<file path="src/rtl/imem_boot_loader.sv">
// imem_boot_loader: loads a byte-streamed program into IMEM as little-endian words,
// validates it with an XOR checksum and holds the core until the load succeeds.
module imem_boot_loader #(
    parameter int DEPTH_WORDS = 8,
    parameter int ADDR_W      = 5
) (
    input  logic              clk,
    input  logic              reset,
    input  logic              start,
    input  logic              in_valid,
    input  logic [7:0]        in_data,
    output logic              in_ready,
    output logic              wr_en,
    output logic [ADDR_W-1:0] wr_addr,
    output logic [31:0]       wr_data,
    output logic              core_hold,
    output logic              done,
    output logic              err
);
    localparam int IW = ADDR_W - 2;
    typedef enum logic [2:0] {IDLE, HDR, DATA, CHK, DONE, ERROR} state_t;
    state_t        state, next_state;
    logic [1:0]    byte_cnt;
    logic [IW-1:0] word_idx, last_idx;
    logic [7:0]    chk;
    logic [23:0]   asm_r;
    logic          xfer, hdr_bad, restart;
    assign xfer    = in_valid && in_ready;
    assign hdr_bad = in_data == 8'd0 || in_data > 8'(DEPTH_WORDS);
    assign restart = start && (state == IDLE || state == DONE || state == ERROR);
    always_ff @(posedge clk or posedge reset) begin
        if (reset) state <= IDLE;
        else       state <= next_state;
    end
    always_comb begin
        next_state = state;
        case (state)
            IDLE, DONE, ERROR: next_state = start ? HDR : state;
            HDR:  if (xfer) next_state = hdr_bad ? ERROR : DATA;
            DATA: if (xfer && byte_cnt == 2'd3 && word_idx == last_idx) next_state = CHK;
            CHK:  if (xfer) next_state = (in_data == chk) ? DONE : ERROR;
            default: next_state = IDLE;
        endcase
    end
    always_comb in_ready = state == HDR || state == DATA || state == CHK;
    // Bytes shift in from the top so the first three sit in little-endian order
    // when the fourth arrives.
    always_ff @(posedge clk or posedge reset) begin
        if (reset) begin
            wr_en     <= 1'b0;
            wr_addr   <= '0;
            wr_data   <= '0;
            core_hold <= 1'b1;
            done      <= 1'b0;
            err       <= 1'b0;
            byte_cnt  <= '0;
            word_idx  <= '0;
            last_idx  <= '0;
            chk       <= '0;
            asm_r     <= '0;
        end else begin
            wr_en <= 1'b0;
            if (restart) begin
                done      <= 1'b0;
                err       <= 1'b0;
                chk       <= '0;
                byte_cnt  <= '0;
                word_idx  <= '0;
                core_hold <= 1'b1;
            end else if (xfer) begin
                if (state != CHK) chk <= chk ^ in_data;
                if (state == HDR) begin
                    last_idx <= IW'(in_data - 8'd1);
                    err      <= hdr_bad;
                end
                if (state == DATA) begin
                    asm_r    <= {in_data, asm_r[23:8]};
                    byte_cnt <= byte_cnt + 2'd1;
                    if (byte_cnt == 2'd3) begin
                        wr_en    <= 1'b1;
                        wr_addr  <= {word_idx, 2'b00};
                        wr_data  <= {in_data, asm_r};
                        word_idx <= word_idx + 1'b1;
                    end
                end
                if (state == CHK) begin
                    done      <= in_data == chk;
                    err       <= in_data != chk;
                    core_hold <= in_data != chk;
                end
            end
        end
    end
endmodule

</file>
<file path="config.mk">
export PLATFORM = asap7
export DESIGN_NAME = imem_boot_loader
export DESIGN_NICKNAME = d
export VERILOG_FILES = /design/src/rtl/imem_boot_loader.sv
export SDC_FILE = /design/constraint.sdc
export NUM_CORES = 1
export LEC_CHECK = 0
export BUFFER_PORTS_ARGS = -buffer_cell BUFx2_ASAP7_75t_R
export CAP_MARGIN = 20
export CORE_UTILIZATION = 63
export CORNER = TC
export CTS_CLUSTER_SIZE = 12
export DETAILED_ROUTE_END_ITERATION = 16
export PLACE_DENSITY_LB_ADDON = 0.12
export SYNTH_ARGS = -nofsm -noshare
export SYNTH_HDL_FRONTEND = slang
export SYNTH_SLANG_ARGS = --single-unit
export TNS_END_PERCENT = 10
</file>
<file path="constraint.sdc">
# times in ps, capacitances in fF
create_clock -name clk -period 537 [get_ports clk]
set_input_delay 53.7 -clock clk [delete_from_list [all_inputs] [get_ports clk]]
set_output_delay 53.7 -clock clk [all_outputs]
set_load 2 [all_outputs]
</file>
# ---- Word-level counts from Yosys, hierarchy flattened
# Cells that the tools add are included.
# Widths: inputs -> output; s select.
dict set report classes {
  reduce_logical 27
  eq_ne 14
  n_mux 31
  n_bitwise 2
  n_addsub 3
  magnitude_cmp 1
}
# operator n
set op_table {}
lappend op_table {{$mux 3} 9}
lappend op_table {{$mux 8} 3}
lappend op_table {{$mux 1} 15}
lappend op_table {{$pmux 3 s4} 1}
lappend op_table {{$reduce_bool 2->1} 5}
lappend op_table {{$reduce_and 3->1} 3}
lappend op_table {{$eq 8x8->1} 1}
lappend op_table {{$gt 8x4->1 const B} 1}
lappend op_table {{$logic_not 8->1} 1}
lappend op_table {{$ne 2x2->1 const B} 4}
lappend op_table {{$ne 8x8->1} 1}
lappend op_table {{$reduce_and 2->1} 4}
lappend op_table {{$reduce_and 4->1} 2}
lappend op_table {{$xor 8x8->8} 1}
lappend op_table {{$eq 3x2->1 const B} 2}
lappend op_table {{$eq 3x3->1 const B} 2}
lappend op_table {{$mux 2} 3}
lappend op_table {{$logic_or 1x1->1} 5}
lappend op_table {{$logic_and 1x1->1} 4}
lappend op_table {{$add 3x1->3 const B} 1}
lappend op_table {{$eq 3x1->1 const B} 1}
lappend op_table {{$eq 3x3->1} 1}
lappend op_table {{$logic_not 3->1} 1}
lappend op_table {{$ne 3x2->1 const B} 1}
lappend op_table {{other kinds (6)} 6}
dict set report totals {
  output_inout_bits 42
  register_bits 82
  input_bits 12
  word_cells 90
}

# ---- Longest topological paths before layout
# Gate-level depths: netlist of the first run.
dict set report logic_depth {
  ltp_word 8
  mapped_depth 7
  depth_no_buf 5
}

# ---- Worst setup path after synthesis of the first run
# No wires, ideal clock.
dict set report synth_path {
  path_type {register -> register}
  from {register byte_cnt[0]}
  to {register word_idx[2]}
  setup_time_ps 18.8
  stages_incl_launch_ff 7
  t_arrival_ps 263.9
  path_buffers 1
  t_required_ps 518.2
  path_slack_ps 254.3
  synth_period_minus_slack_ps 282.7
  cell_sequence {DFFASRHQNx1 OR2x2 OR4x1 BUFx4f OR3x1 XOR2x2 AND2x2}
}
dict set report synth_between {
  elab_chain_len 3
}
# element line_no
set synth_rtl {}
lappend synth_rtl {{from (decl)} 23} ;# logic [1:0] byte_cnt;
lappend synth_rtl {{from (signal assigned)} 78} ;# byte_cnt <= byte_cnt + 2'd1;
lappend synth_rtl {{$eq 2x2->1} 79} ;# if (byte_cnt == 2'd3) begin
lappend synth_rtl {{$reduce_bool 2->1 (no line)} -}
lappend synth_rtl {{$reduce_and 3->1 (no line)} -}
lappend synth_rtl {{to (signal assigned)} 83} ;# word_idx <= word_idx + 1'b1;
lappend synth_rtl {{to (decl)} 24} ;# logic [IW-1:0] word_idx, last_idx;
# No other way between the ends.
# A chain may end at the register's enable or synchronous reset.

# ---- Worst setup path after layout of the first run
dict set report layout_path {
  from {register state[2]}
  to {register byte_cnt[1]}
}
dict set report layout_between {
  elab_chain_len 6
  word_cells_on_any_way 16
  classes_between {eq/ne (5); mux (1); reduce/logical (10)}
}
# element line_no
set layout_rtl {}
lappend layout_rtl {{from (decl)} 22} ;# state_t state, next_state;
lappend layout_rtl {{from (signal assigned)} 33} ;# else state <= next_state;
lappend layout_rtl {{$eq 3x3->1, or another cell as far along} 30} ;# assign restart = start && (state == IDLE || state == DONE || state == ERROR);
lappend layout_rtl {{$logic_or 1x1->1, on equally long branches (2 in a row)} {30, 45}}
lappend layout_rtl {{$logic_and 1x1->1, on equally long branches} {30, 28}}
lappend layout_rtl {{$reduce_bool 2->1 (no line)} -}
lappend layout_rtl {{$reduce_and 2->1 (no line)} -}
# Several ways; a longest one is shown, not always the timed one.

==> results of run 1 <==
## power breakdown
group	leakage (uW)	internal (uW)	switching (uW)
combinational	0.0361	61.8	49.2
sequential	0.0142	155	18.3
clock	0.00135	29.9	60.8
total	0.0516	247	128
## path summary, 6_finish.rpt
kind | startpoint | end | slack, ps | cells past startpoint
worst max-delay path | state[2]$_DFFE_PP0P_ | byte_cnt[1]$_DFFE_PP0P_ | 187 | 5
worst min-delay path | in_data[5] | wr_data[29]$_DFFE_PP0P_ | 10 | 2
worst max register to register | state[2]$_DFFE_PP0P_ | byte_cnt[1]$_DFFE_PP0P_ | 187 | 5
worst min register to register | asm_r[3]$_DFFE_PP0P_ | asm_r[3]$_DFFE_PP0P_ | 57 | 1
max in group asynchronous | reset | wr_data[9]$_DFFE_PP0P_ | 380 | 4
min in group asynchronous | reset | err$_DFFE_PP0P_ | 15 | 3
## timing repair
item                       4_1_cts  5_1_grt
hold buffers                     1        0
setup endpoints to repair        0        0
hold endpoints to repair        17        0
## flip-flops by register name, summed over array words and instances, names as in the netlist, 2 cells and up
register  cells
last_idx      3
chk           8
wr_addr       3
byte_cnt      2
wr_data      32
word_idx      3
asm_r        24
state         3
## cell families (layout without fill, tap and decap cells)
| logic type | after synthesis | count (layout) | synth area share [%] |
|---|---|---|---|
| buf+inv | 69 | 120 | 6.69 |
| flops | 82 | 82 | 53.6 |
| other cells | 2 | 84 | 0.151 |
| simple gates | 112 | 112 | 17.1 |
| compound gates | 84 | 84 | 16.0 |
| xor+xnor | 23 | 23 | 6.39 |
## critical path, cell delays in order, from the launching register on
cell                     delay [ps]
DFFASRHQNx1_ASAP7_75t_R          97
NAND2x1_ASAP7_75t_R              30
OR3x1_ASAP7_75t_R               109
OA21x2_ASAP7_75t_R               54
OR3x1_ASAP7_75t_R                30
INVx1_ASAP7_75t_R                10
## per-stage QoR
stage               setup slack, ps  hold WS (ps)  area (um^2)  utilization (%)  cells
finish                          187          9.86         67.3             74.6    575
global route                    173          4.14         67.3             74.6    575
CTS                             186          7.93         67.3             74.6    575
detailed placement              195          59.2         66.0             73.1    559
global placement                204          58.9         66.0             73.1    559
floorplan                       170          56.2         61.5                -    454
## per-layer routing
metal | global-route usage, % | vias to the layer above
M1 | - | 1343
M2 | 19.4 | 1965
M3 | 17.4 | 177
M4 | 2.20 | 40
M5 | 3.29 | 0
M6 | 0 | 0
M7 | 0 | -
## cells in the final DEF, fill, tap and decap left out, types with 3 or more instances in the layout
master                   count
AND4x1_ASAP7_75t_R           4
AND2x2_ASAP7_75t_R          33
INVx2_ASAP7_75t_R            3
TIEHIx1_ASAP7_75t_R         82
AOI21x1_ASAP7_75t_R         21
DFFASRHQNx1_ASAP7_75t_R     82
OA21x2_ASAP7_75t_R          49
INVx1_ASAP7_75t_R           46
AND3x1_ASAP7_75t_R           9
AO21x1_ASAP7_75t_R           5
BUFx3_ASAP7_75t_R            3
XNOR2x2_ASAP7_75t_R         13
XOR2x2_ASAP7_75t_R           9
NOR2x1_ASAP7_75t_R           6
BUFx2_ASAP7_75t_R           62
INVx3_ASAP7_75t_R            3
NAND2x1_ASAP7_75t_R         49
OR3x1_ASAP7_75t_R            7
## layout make-up
| cell class | instances | area, um^2 | share of cell area (%) |
|---|---|---|---|
| multi-input combinational | 219 | 22.9 | 34.0 |
| timing repair buffer | 56 | 4.20 | 6.24 |
| tap | 70 | 2.04 | 3.03 |
| sequential | 82 | 31.1 | 46.2 |
| clock inverter | 4 | 0.321 | 0.476 |
| tie | 84 | 3.67 | 5.46 |
| clock buffer | 11 | 0.933 | 1.39 |
| inverter | 49 | 2.19 | 3.25 |
==> results by stage, run 1 <==
Route:
- The total length of routed M4 wires is 70 um.
- The pre-antenna-repair detailed-routing pass consisted of 3 iterations.
- The top routing layer in use is M5.
- The violation count after the first detailed-route iteration is 86.
- The detailed-routed wire length on M3 is 463 um.
- The detail route stage leaves a number of antenna-violating nets equal to 0.
- The residual DRC count is 0.
- The vias per cell is 6.13.
- The routed wire length is 898 um.
- The detailed router put a total of 329 um of wire on M2.
- The wire length per cell after detailed routing is 1.56 um.
- The routed via count is 3525.

Place:
- The placer's final routability congestion estimate is 0.557.
- The wire-length estimate of the detail-placed layout is 668 um.
- The number of buffers added on ports is 51.

Synthesis:
- The register bit total from synthesis is 82.
- Of the synthesized area, sequential elements account for 53.6%.
- The count of warnings emitted by yosys is 1.
- The share of synthesized flip-flops with an asynchronous set or reset is 100%.
- In this run, distinct cell masters in the synthesized netlist total 32.
- The fraction of synthesized cell area taken by the top area cell type is 53.6%.
- In this run the cell area of the synthesized design comes to 58.0 um^2.
- The synthesized design spends more area on one cell type than any other, namely DFFASRHQNx1_ASAP7_75t_R.
- The leading cell type by number of instances after synthesis is DFFASRHQNx1_ASAP7_75t_R.
- Counting instances in the post-synthesis netlist gives the leading cell types as DFFASRHQNx1_ASAP7_75t_R, NAND2x1_ASAP7_75t_R, OA21x2_ASAP7_75t_R, INVx1_ASAP7_75t_R, AND2x2_ASAP7_75t_R.
- By area the synthesized netlist is led by DFFASRHQNx1_ASAP7_75t_R, OA21x2_ASAP7_75t_R, NAND2x1_ASAP7_75t_R, AND2x2_ASAP7_75t_R, AOI21x1_ASAP7_75t_R.
- The gate count after technology mapping is 372.
- In this run the mean area of a mapped cell was 0.156 um^2.
- In the synthesized netlist the dominant register cell turns out to be DFFASRHQNx1_ASAP7_75t_R.

Timing:
- For the pin with the worst max-slew slack, the measured transition is 220 ps.
- Setup repair after global routing left no endpoint under its margin.
- Clock skew on the completed layout was measured at 6.10 ps.
- The hold violation total from the final report is 0.
- Setup total negative slack on the finished layout was measured at 0 ps.
- The fmax is 2860 MHz.
- The worst path needs 350 ps of the cycle, external delays included.
- The relative slew slack is 31.4%.
- The worst path uses 65.2% of the clock period.
- The count of pins over their slew limit is 0.
- Setup violations remaining at the end of the flow were counted as 0.

Clock tree:
- Gates resized during post-CTS repair numbered 0.
- The CTS tree is done.
- The tree is rooted in a BUFx2_ASAP7_75t_R.
- The later pin in the worst-skew pair is clocked with a latency of 66 ps.
- The H-tree was split into 3 levels.
- The number of setup buffers added after CTS is 0.
- Counting along the longest clock path gives a buffer depth of 2.
- Clock-pin slew was measured on the worst setup and hold paths at 40 ps.
- For this design, the sink count on the clock tree is 82.
- Counting the buffers created by CTS gives 9.

Global route:
- The number of global-route vias before repair is 3341.
- Global routing finished with a remaining overflow of 0.
- The global routing usage summed across all routing layers is 8.59%.
- The pin count of the biggest net entering global routing is 65.
- The global-route wire length before repair is 1510 um.

Setup path:
- For the worst setup path, the data required time is 585 ps.
- The critical path capture point type is a register.
- Data arrives at the worst endpoint at 398 ps.
- The startpoint class of the critical path is a register.
- Of all nets on the critical path, the largest fanout is 25.
- By startpoint and endpoint, the worst setup path is classified as reg -> reg.

Power and ir drop:
- In this run the static leakage power is 0.0516 uW.
- Power comes to 375 uW.
- The maximum VDD drop is 1630 uV.
- Dividing total power by cell area gives a power density of 5570 nW/um^2.

Floorplan:
- Measured along the y axis, the die boundary spans 11.6 um.
- 54 I/O pins were placed.
- The horizontal die dimension is 11.6 um.
- The floorplan has 35 rows.
- The initial utilization of the core area, before any placement, comes to 64.2%.
- The floorplan step defined a core boundary enclosing 90.3 um^2.
- The die area is 134 um^2.

Cells and area:
- The layout cell share with drive strength beyond 1 is 36.2%.
- After the last flow step, the layout net total stands at 513.
- The final-layout fill cell count is 484.
- The repair_antennas step left the layout with diodes totalling 0.
- The area overhead of the layout relative to synthesis is 16.2%.

Run status:
- The run finished with clean final reports.

Hold path:
- The worst hold-check path type is in -> reg.

Job:
- Across the run, the number of max-cap violations was 0.
(Power assumes the default switching activity.)
==> inputs of run 2 (changes only) <==
--- a/config.mk
+++ b/config.mk
@@ -7,7 +7,7 @@
 export LEC_CHECK = 0
 export BUFFER_PORTS_ARGS = -buffer_cell BUFx2_ASAP7_75t_R
 export CAP_MARGIN = 20
-export CORE_UTILIZATION = 63
+export CORE_UTILIZATION = 58
 export CORNER = TC
 export CTS_CLUSTER_SIZE = 12
 export DETAILED_ROUTE_END_ITERATION = 16
==> constraint.sdc (replaced) <==
# times in ps, capacitances in fF
create_clock -name clk -period 330 [get_ports clk]
set_input_delay 33 -clock clk [delete_from_list [all_inputs] [get_ports clk]]
set_output_delay 33 -clock clk [all_outputs]
set_load 2 [all_outputs]
==> results by stage, run 2 (synthesis results as in run 1) <==
Setup path:
- For this design, the slowest cell found on the critical path is DFFASRHQNx1_ASAP7_75t_R.
- Walking the worst path, the cells encountered are INVx2 > OR4x1 > INVx2 > BUFx6f > OA21x2.
- At the worst endpoint, the arrival time is 361 ps.
- The combined buffer and inverter count along the critical path is 3.
- The critical path crosses 5 cells after its start point.
- The critical path capture point type is a register.
- The worst setup path is launched from a register.
- The number of cells on the worst reg-to-reg path is 5.
- The maximum cell stage delay along the critical path is 93 ps.
- In this run the worst path has a maximum fanout of 55.
- Among cell families on the critical path, the largest total delay comes from flip-flops.
- The setup path with the least slack is of type reg -> reg.
- The data required time at the worst endpoint is 377 ps.
- Among the stages of the critical path, the cell type that occurs most often is INVx2_ASAP7_75t_R.

Route:
- After the first detailed-routing iteration, the DRC count stood at 96.
- The number of detailed-routing iterations run before antenna repair is 4.
- After detailed routing, the number of remaining DRC violations is 0.
- The detailed router put a total of 356 um of wire on M2.
- The routed via count is 3612.
- The count of nets left with antenna violations once routing finished came out at 0.
- The total length of routed M4 wires is 66 um.
- Dividing the detail-routed wire length by the instance count gives 1.58 um.
- The detailed-routed wire length on M3 is 479 um.
- The vias per cell is 6.09.
- The routed design has 935 um of wire.

Cells and area:
- The total inserted antenna cells is 0.
- The finished layout holds 593 standard cells, fillers aside.
- More flip-flops sit in one register than any other, and that register is wr_data.
- The layout cell share with drive strength beyond 1 is 38.2%.
- The finished layout cell area is 69.1 um^2.
- In the final layout, the registers with the most flip-flops are wr_data (32), asm_r (24), chk (8).
- The area overhead of the layout relative to synthesis is 19.2%.
- At the end of the flow, the number of nets in the layout was 528.
- The number of flip-flops under the largest register name is 32.
- Counting the fill cells in the layout gives 529.
- The top cell types in the final layout, fill and taps aside, are DFFASRHQNx1_ASAP7_75t_R, TIEHIx1_ASAP7_75t_R, BUFx2_ASAP7_75t_R.

Hold path:
- The worst hold-check path type is in -> reg.
- The cell count of the worst hold path is 3.

Job:
- The number of max-cap violations is 0.

Timing:
- Between clock sinks in the finished design, the worst skew comes to 7.31 ps.
- The count of pins over their slew limit is 0.
- In the finished design, the share of the clock period the worst path needs comes to 95.0%.
- In the final timing run, aggregate negative setup slack is 0 ps.
- The least setup slack across all paths after layout is 16.3 ps.
- At the pin with the least slew margin, the transition time is 145 ps.
- The hold violation total from the final report is 0.
- The fmax is 3190 MHz.
- Measured against its own limit, the worst slew margin works out to 54.7%.
- The total setup violations reported at the end of the flow is 0.
- Setup repair after global routing left no endpoint under its margin.
- The clock period could shrink to 314 ps.

Clock tree:
- In this run, CTS created clock tree buffers numbering 9.
- After clock tree synthesis, the clock-pin slew on the worst setup and hold paths is 40 ps.
- For this design, the CTS-stage hold fixing added 11 buffers.
- The clock latency reported for the late side of the worst-skew pair is 66 ps.
- The post-CTS resize count is 0.
- The number of clock sinks seen by CTS is 82.
- The clock tree buffer depth is 2.
- TritonCTS built the clock tree.
- The H-tree generated during clock tree synthesis spans 3 levels.
- The tree is rooted in a BUFx2_ASAP7_75t_R.
- The post-CTS repair timing setup buffer count is 0.

Place:
- OpenSTA, run right after detailed placement, puts the worst setup slack at 39.4 ps.
- The number of buffers added on ports is 51.
- Including well taps, the total number of placed cells is 566.
- The detailed placer's ending HPWL is 687 um.
- At the end of routability-driven placement, the weighted congestion stood at 0.520.
- The placed instances occupy a cell area of 66.6 um^2.

Floorplan:
- The floorplan core area is 96.6 um^2.
- The horizontal die dimension is 12.0 um.
- After floorplanning, the core was divided into 36 placement rows.
- The die covers 144 um^2.
- The initial standard-cell utilization of the core is 60.0%.
- The die is 12.0 um tall.
- During I/O placement, the number of pins put on the boundary was 54.

Power and ir drop:
- IR analysis of the VDD net gives a maximum drop of 3210 uV.
- The total chip power is 651 uW.
- The static leakage is 0.0539 uW.
- Dividing total power by cell area gives a power density of 9420 nW/um^2.

Global route:
- The number of global-route vias before repair is 3429.
- For this run the aggregate overflow at the end of global routing stands at 0.
- The pin count of the biggest net entering global routing is 56.
- The first global-routing pass estimated 1570 um of wire.
- The global routing usage summed across all routing layers is 8.23%.

Run status:
- The flow ran to the end, and the final reports show no timing, DRC or antenna violations.
run 2: final timing paths:
path | from | end | slack (ps)
worst max-delay path | state[0]$_DFFE_PP0P_ | wr_data[21]$_DFFE_PP0P_ | 16
worst min-delay path | in_data[7] | wr_data[31]$_DFFE_PP0P_ | 8
worst max register to register | state[0]$_DFFE_PP0P_ | wr_data[21]$_DFFE_PP0P_ | 16
worst min register to register | asm_r[6]$_DFFE_PP0P_ | asm_r[6]$_DFFE_PP0P_ | 57
max in group asynchronous | reset | asm_r[16]$_DFFE_PP0P_ | 209
min in group asynchronous | reset | byte_cnt[1]$_DFFE_PP0P_ | 10
run 2: through the flow:
stage | util [%] | hold slack (ps)
floorplan | - | 43.7
global placement | 68.9 | 59.0
detailed placement | 68.9 | 60.1
CTS | 71.5 | 5.22
global route | 71.5 | 2.85
finish | 71.5 | 7.56
run 2: power breakdown:
group | switching [uW] | internal (uW) | total (uW)
clock network | 99.9 | 81.5 | 181
logic | 87.1 | 105 | 192
registers | 24.8 | 252 | 277
run 2: per-layer routing:
layer / GRT usage (%) / share of wire (%)
M2: 19.1 / 38
M5: 2.72 / 3.5
M3: 16.4 / 51
M7: 0 / 0
M6: 0 / 0
M4: 2.23 / 7.1
run 2: layout make-up:
type	instances	area [um^2]	share of cell area (%)
clock buffers	14	1.52	2.20
multi-input cells	219	22.9	33.2
inverters	49	2.19	3.17
flip-flops and latches	82	31.1	45.0
repair buffers	71	5.42	7.85
well taps	72	2.10	3.04
tie cells	84	3.67	5.32
clock inverters	2	0.175	0.253
run 2: tightest hold or removal path, delay by kind of cell:
kind | cells | cell delay (ps)
compound gates | 1 | 24
buf+inv | 2 | 37
==> inputs of run 3 (changes only) <==
--- a/config.mk
+++ b/config.mk
@@ -12,6 +12,7 @@
 export CTS_CLUSTER_SIZE = 12
 export DETAILED_ROUTE_END_ITERATION = 16
 export PLACE_DENSITY_LB_ADDON = 0.12
+export REMOVE_ABC_BUFFERS = 1
 export SYNTH_ARGS = -nofsm -noshare
 export SYNTH_HDL_FRONTEND = slang
 export SYNTH_SLANG_ARGS = --single-unit
==> results by stage, run 3 (synthesis results as in run 1) <==
Route:
- The number of detailed-routing iterations run before antenna repair is 2.
- For this run, design rule violations remaining after detail routing come to 0.
- After the first detailed-routing iteration, the DRC count stood at 68.
- The routed wire length is 957 um.
- After detailed routing, the M4 layer carries 70 um of wire.
- The routed via count is 3616.
- Once detail routing completed, the nets flagged for antenna violations numbered 0.
- The vias per cell is 6.09.
- After detailed routing, the M3 layer carries 490 um of wire.
- The wire length on M2 is 362 um.
- After detailed routing, the average wire length per cell comes to 1.61 um.

Power and ir drop:
- After layout, the design draws a total of 631 uW.
- The worst-case IR drop observed on VDD is 3210 uV.
- The total power per unit cell area is 9130 nW/um^2.
- The static leakage is 0.0540 uW.

Global route:
- The number of global-route vias before repair is 3348.
- The pin count of the biggest net entering global routing is 56.
- The global routing usage summed across all routing layers is 8.30%.
- The global-route wire length before repair is 1590 um.
- For this run the aggregate overflow at the end of global routing stands at 0.

Cells and area:
- 0 antenna diodes ended up in the layout.
- Of the cells placed in the final design, the portion with a size suffix greater than 1 is 38.3%.
- In the final layout, the registers with the most flip-flops are wr_data (32), asm_r (24), chk (8).
- The final-layout fill cell count is 516.
- The area overhead of the layout relative to synthesis is 19.1%.
- In the final design database the tool counted 529 nets.
- The number of cells in the finished layout apart from fillers is 594.
- The top cell types in the final layout, fill and taps aside, are DFFASRHQNx1_ASAP7_75t_R, TIEHIx1_ASAP7_75t_R, BUFx2_ASAP7_75t_R.
- Counting flops per register, the top entry is wr_data.
- The register with the most flip-flops in the layout has 32 of them.
- The final cell utilization of the core is 71.5%.

Timing:
- The summed negative setup slack over all endpoints is 0 ps.
- The fmax is 3330 MHz.
- For the pin with the worst max-slew slack, the measured transition is 141 ps.
- Of the available clock period, the critical path in the final layout requires 90.9%.
- The count of pins over their slew limit came to 0.
- The total setup violations reported at the end of the flow is 0.
- Setup repair after global routing left no endpoint under its margin.
- The setup skew after layout is 6.83 ps.
- The relative slew slack is 56.0%.
- For the finished layout, the period the worst path requires is 300 ps.
- The hold violation total from the final report is 0.

Clock tree:
- CTS placed an instance of BUFx2_ASAP7_75t_R at the clock tree root.
- The number of clock buffers added by TritonCTS is 9.
- The H-tree level count is 3.
- The clock tree buffer depth is 2.
- The clock drives 82 sinks.
- The clock-pin slew on the worst setup and hold paths is 40 ps.
- The clock reaches the later pin of the worst-skew pair after 66 ps.
- The CTS tree is done.

Setup path:
- The cell repeated most along the worst path is NAND2x1_ASAP7_75t_R.
- Walking the worst path, the cells encountered are NAND2x1 > OR4x1 > INVx2 > BUFx10 > NAND2x1 > OA21x2.
- Data on the critical path is required at its endpoint by 379 ps.
- Among all stages on the critical path, the largest delay is contributed by DFFASRHQNx1_ASAP7_75t_R.
- The data arrival at the endpoint of the critical path is 349 ps.
- The critical path contains buffers and inverters numbering 2 combined.
- The largest single stage delay on the critical path is 97 ps.
- Grouping stages by cell kind, the critical path spends the most delay in simple AND/OR/NAND/NOR gates.
- The startpoint-to-endpoint class of the critical path is reg -> reg.
- The worst setup path is launched from a register.
- The worst setup path is captured at a register.
- Along the worst path, the maximum fanout reaches 55.

Hold path:
- The min-delay analysis places its worst path in the category in -> async.

Floorplan:
- For this configuration, the core starts out at a cell density of 60.0%.
- The I/O pin total is 54.
- The die area is 144 um^2.
- The floorplan step set the die height to 12.0 um.
- The number of standard-cell rows in the floorplan is 36.
- The floorplan step defined a core boundary enclosing 96.6 um^2.
- The horizontal die dimension is 12.0 um.

Place:
- The detailed placer's ending HPWL is 675 um.
- In this run the tool buffered the top-level ports with 51 buffer cells.
- Once placement completed, the tool counted placed cells totaling 565.
- The placer's final routability congestion estimate is 0.520.

Job:
- The tool flagged a number of max-cap violations equal to 0.

Run status:
- The run finished with clean final reports.
-- run 3: report_power, final --
part / leakage, uW / switching (uW) / internal (uW)
Sequential: 0.0142 / 26.8 / 252
Combinational: 0.0382 / 85.6 / 105
Clock: 0.00160 / 100 / 60.6
Total: 0.0540 / 213 / 418
-- run 3: final timing paths --
kind / startpoint / depth (start not counted) / endpoint / slack (ps)
setup / recovery: state[2]$_DFFE_PP0P_ / 6 / wr_data[9]$_DFFE_PP0P_ / 30
hold reg to reg: wr_addr[2]$_DFFE_PP0P_ / 1 / wr_addr[2]$_DFFE_PP0P_ / 56
min in group clk: in_data[5] / 3 / asm_r[21]$_DFFE_PP0P_ / 7
setup reg to reg: state[2]$_DFFE_PP0P_ / 6 / wr_data[9]$_DFFE_PP0P_ / 30
max in group asynchronous: reset / 4 / word_idx[0]$_DFFE_PP0P_ / 224
hold / removal: reset / 3 / wr_data[7]$_DFFE_PP0P_ / 3
-- run 3: cell type report --
type                    instances  area [um^2]  share of cell area [%]
well taps                      72         2.10                    3.04
tie cells                      84         3.67                    5.32
repair buffers                 72         5.66                    8.19
inverters                      49         2.19                    3.17
clock inverters                 3        0.262                   0.380
flip-flops and latches         82         31.1                    45.0
multi-input cells             219         22.9                    33.2
clock buffers                  13         1.18                    1.71
-- run 3: per-layer routing --
metal / part of all wire (%) / vias to the layer above / GRT usage [%]
M1: - / 1376 / -
M2: 38 / 2025 / 19.0
M3: 51 / 181 / 16.6
M4: 7.3 / 34 / 2.28
M5: 3.4 / 0 / 3.00
M6: 0 / 0 / 0
M7: 0 / - / 0
-- run 3: what timing repair did --
| action | CTS | global route |
|---|---|---|
| setup buffers | 0 | 0 |
| hold buffers | 12 | 1 |
| setup endpoints to repair | 0 | 0 |
| resized for setup | 0 | 0 |
| endpoints found under the hold margin | 42 | 1 |
-- run 3: stage by stage --
stage | area (um^2) | worst slack [ps] | hold slack [ps]
2_1_floorplan | 59.8 | -83.4 | 43.7
3_3_place_gp | 66.7 | 55.4 | 58.3
3_5_place_dp | 66.7 | 50.1 | 58.5
4_1_cts | 69.0 | 42.0 | 4.13
5_1_grt | 69.1 | 25.4 | 0.821
6_report | 69.1 | 30.0 | 3.13
-- run 3: worst register-to-register path: cells and delay by family, from the launching register on --
family	cells	stage delay, ps
AO/OA/AOI/OAI	1	24
buffers and inverters	2	44
flip-flops	1	97
AND/OR/NAND/NOR	3	120
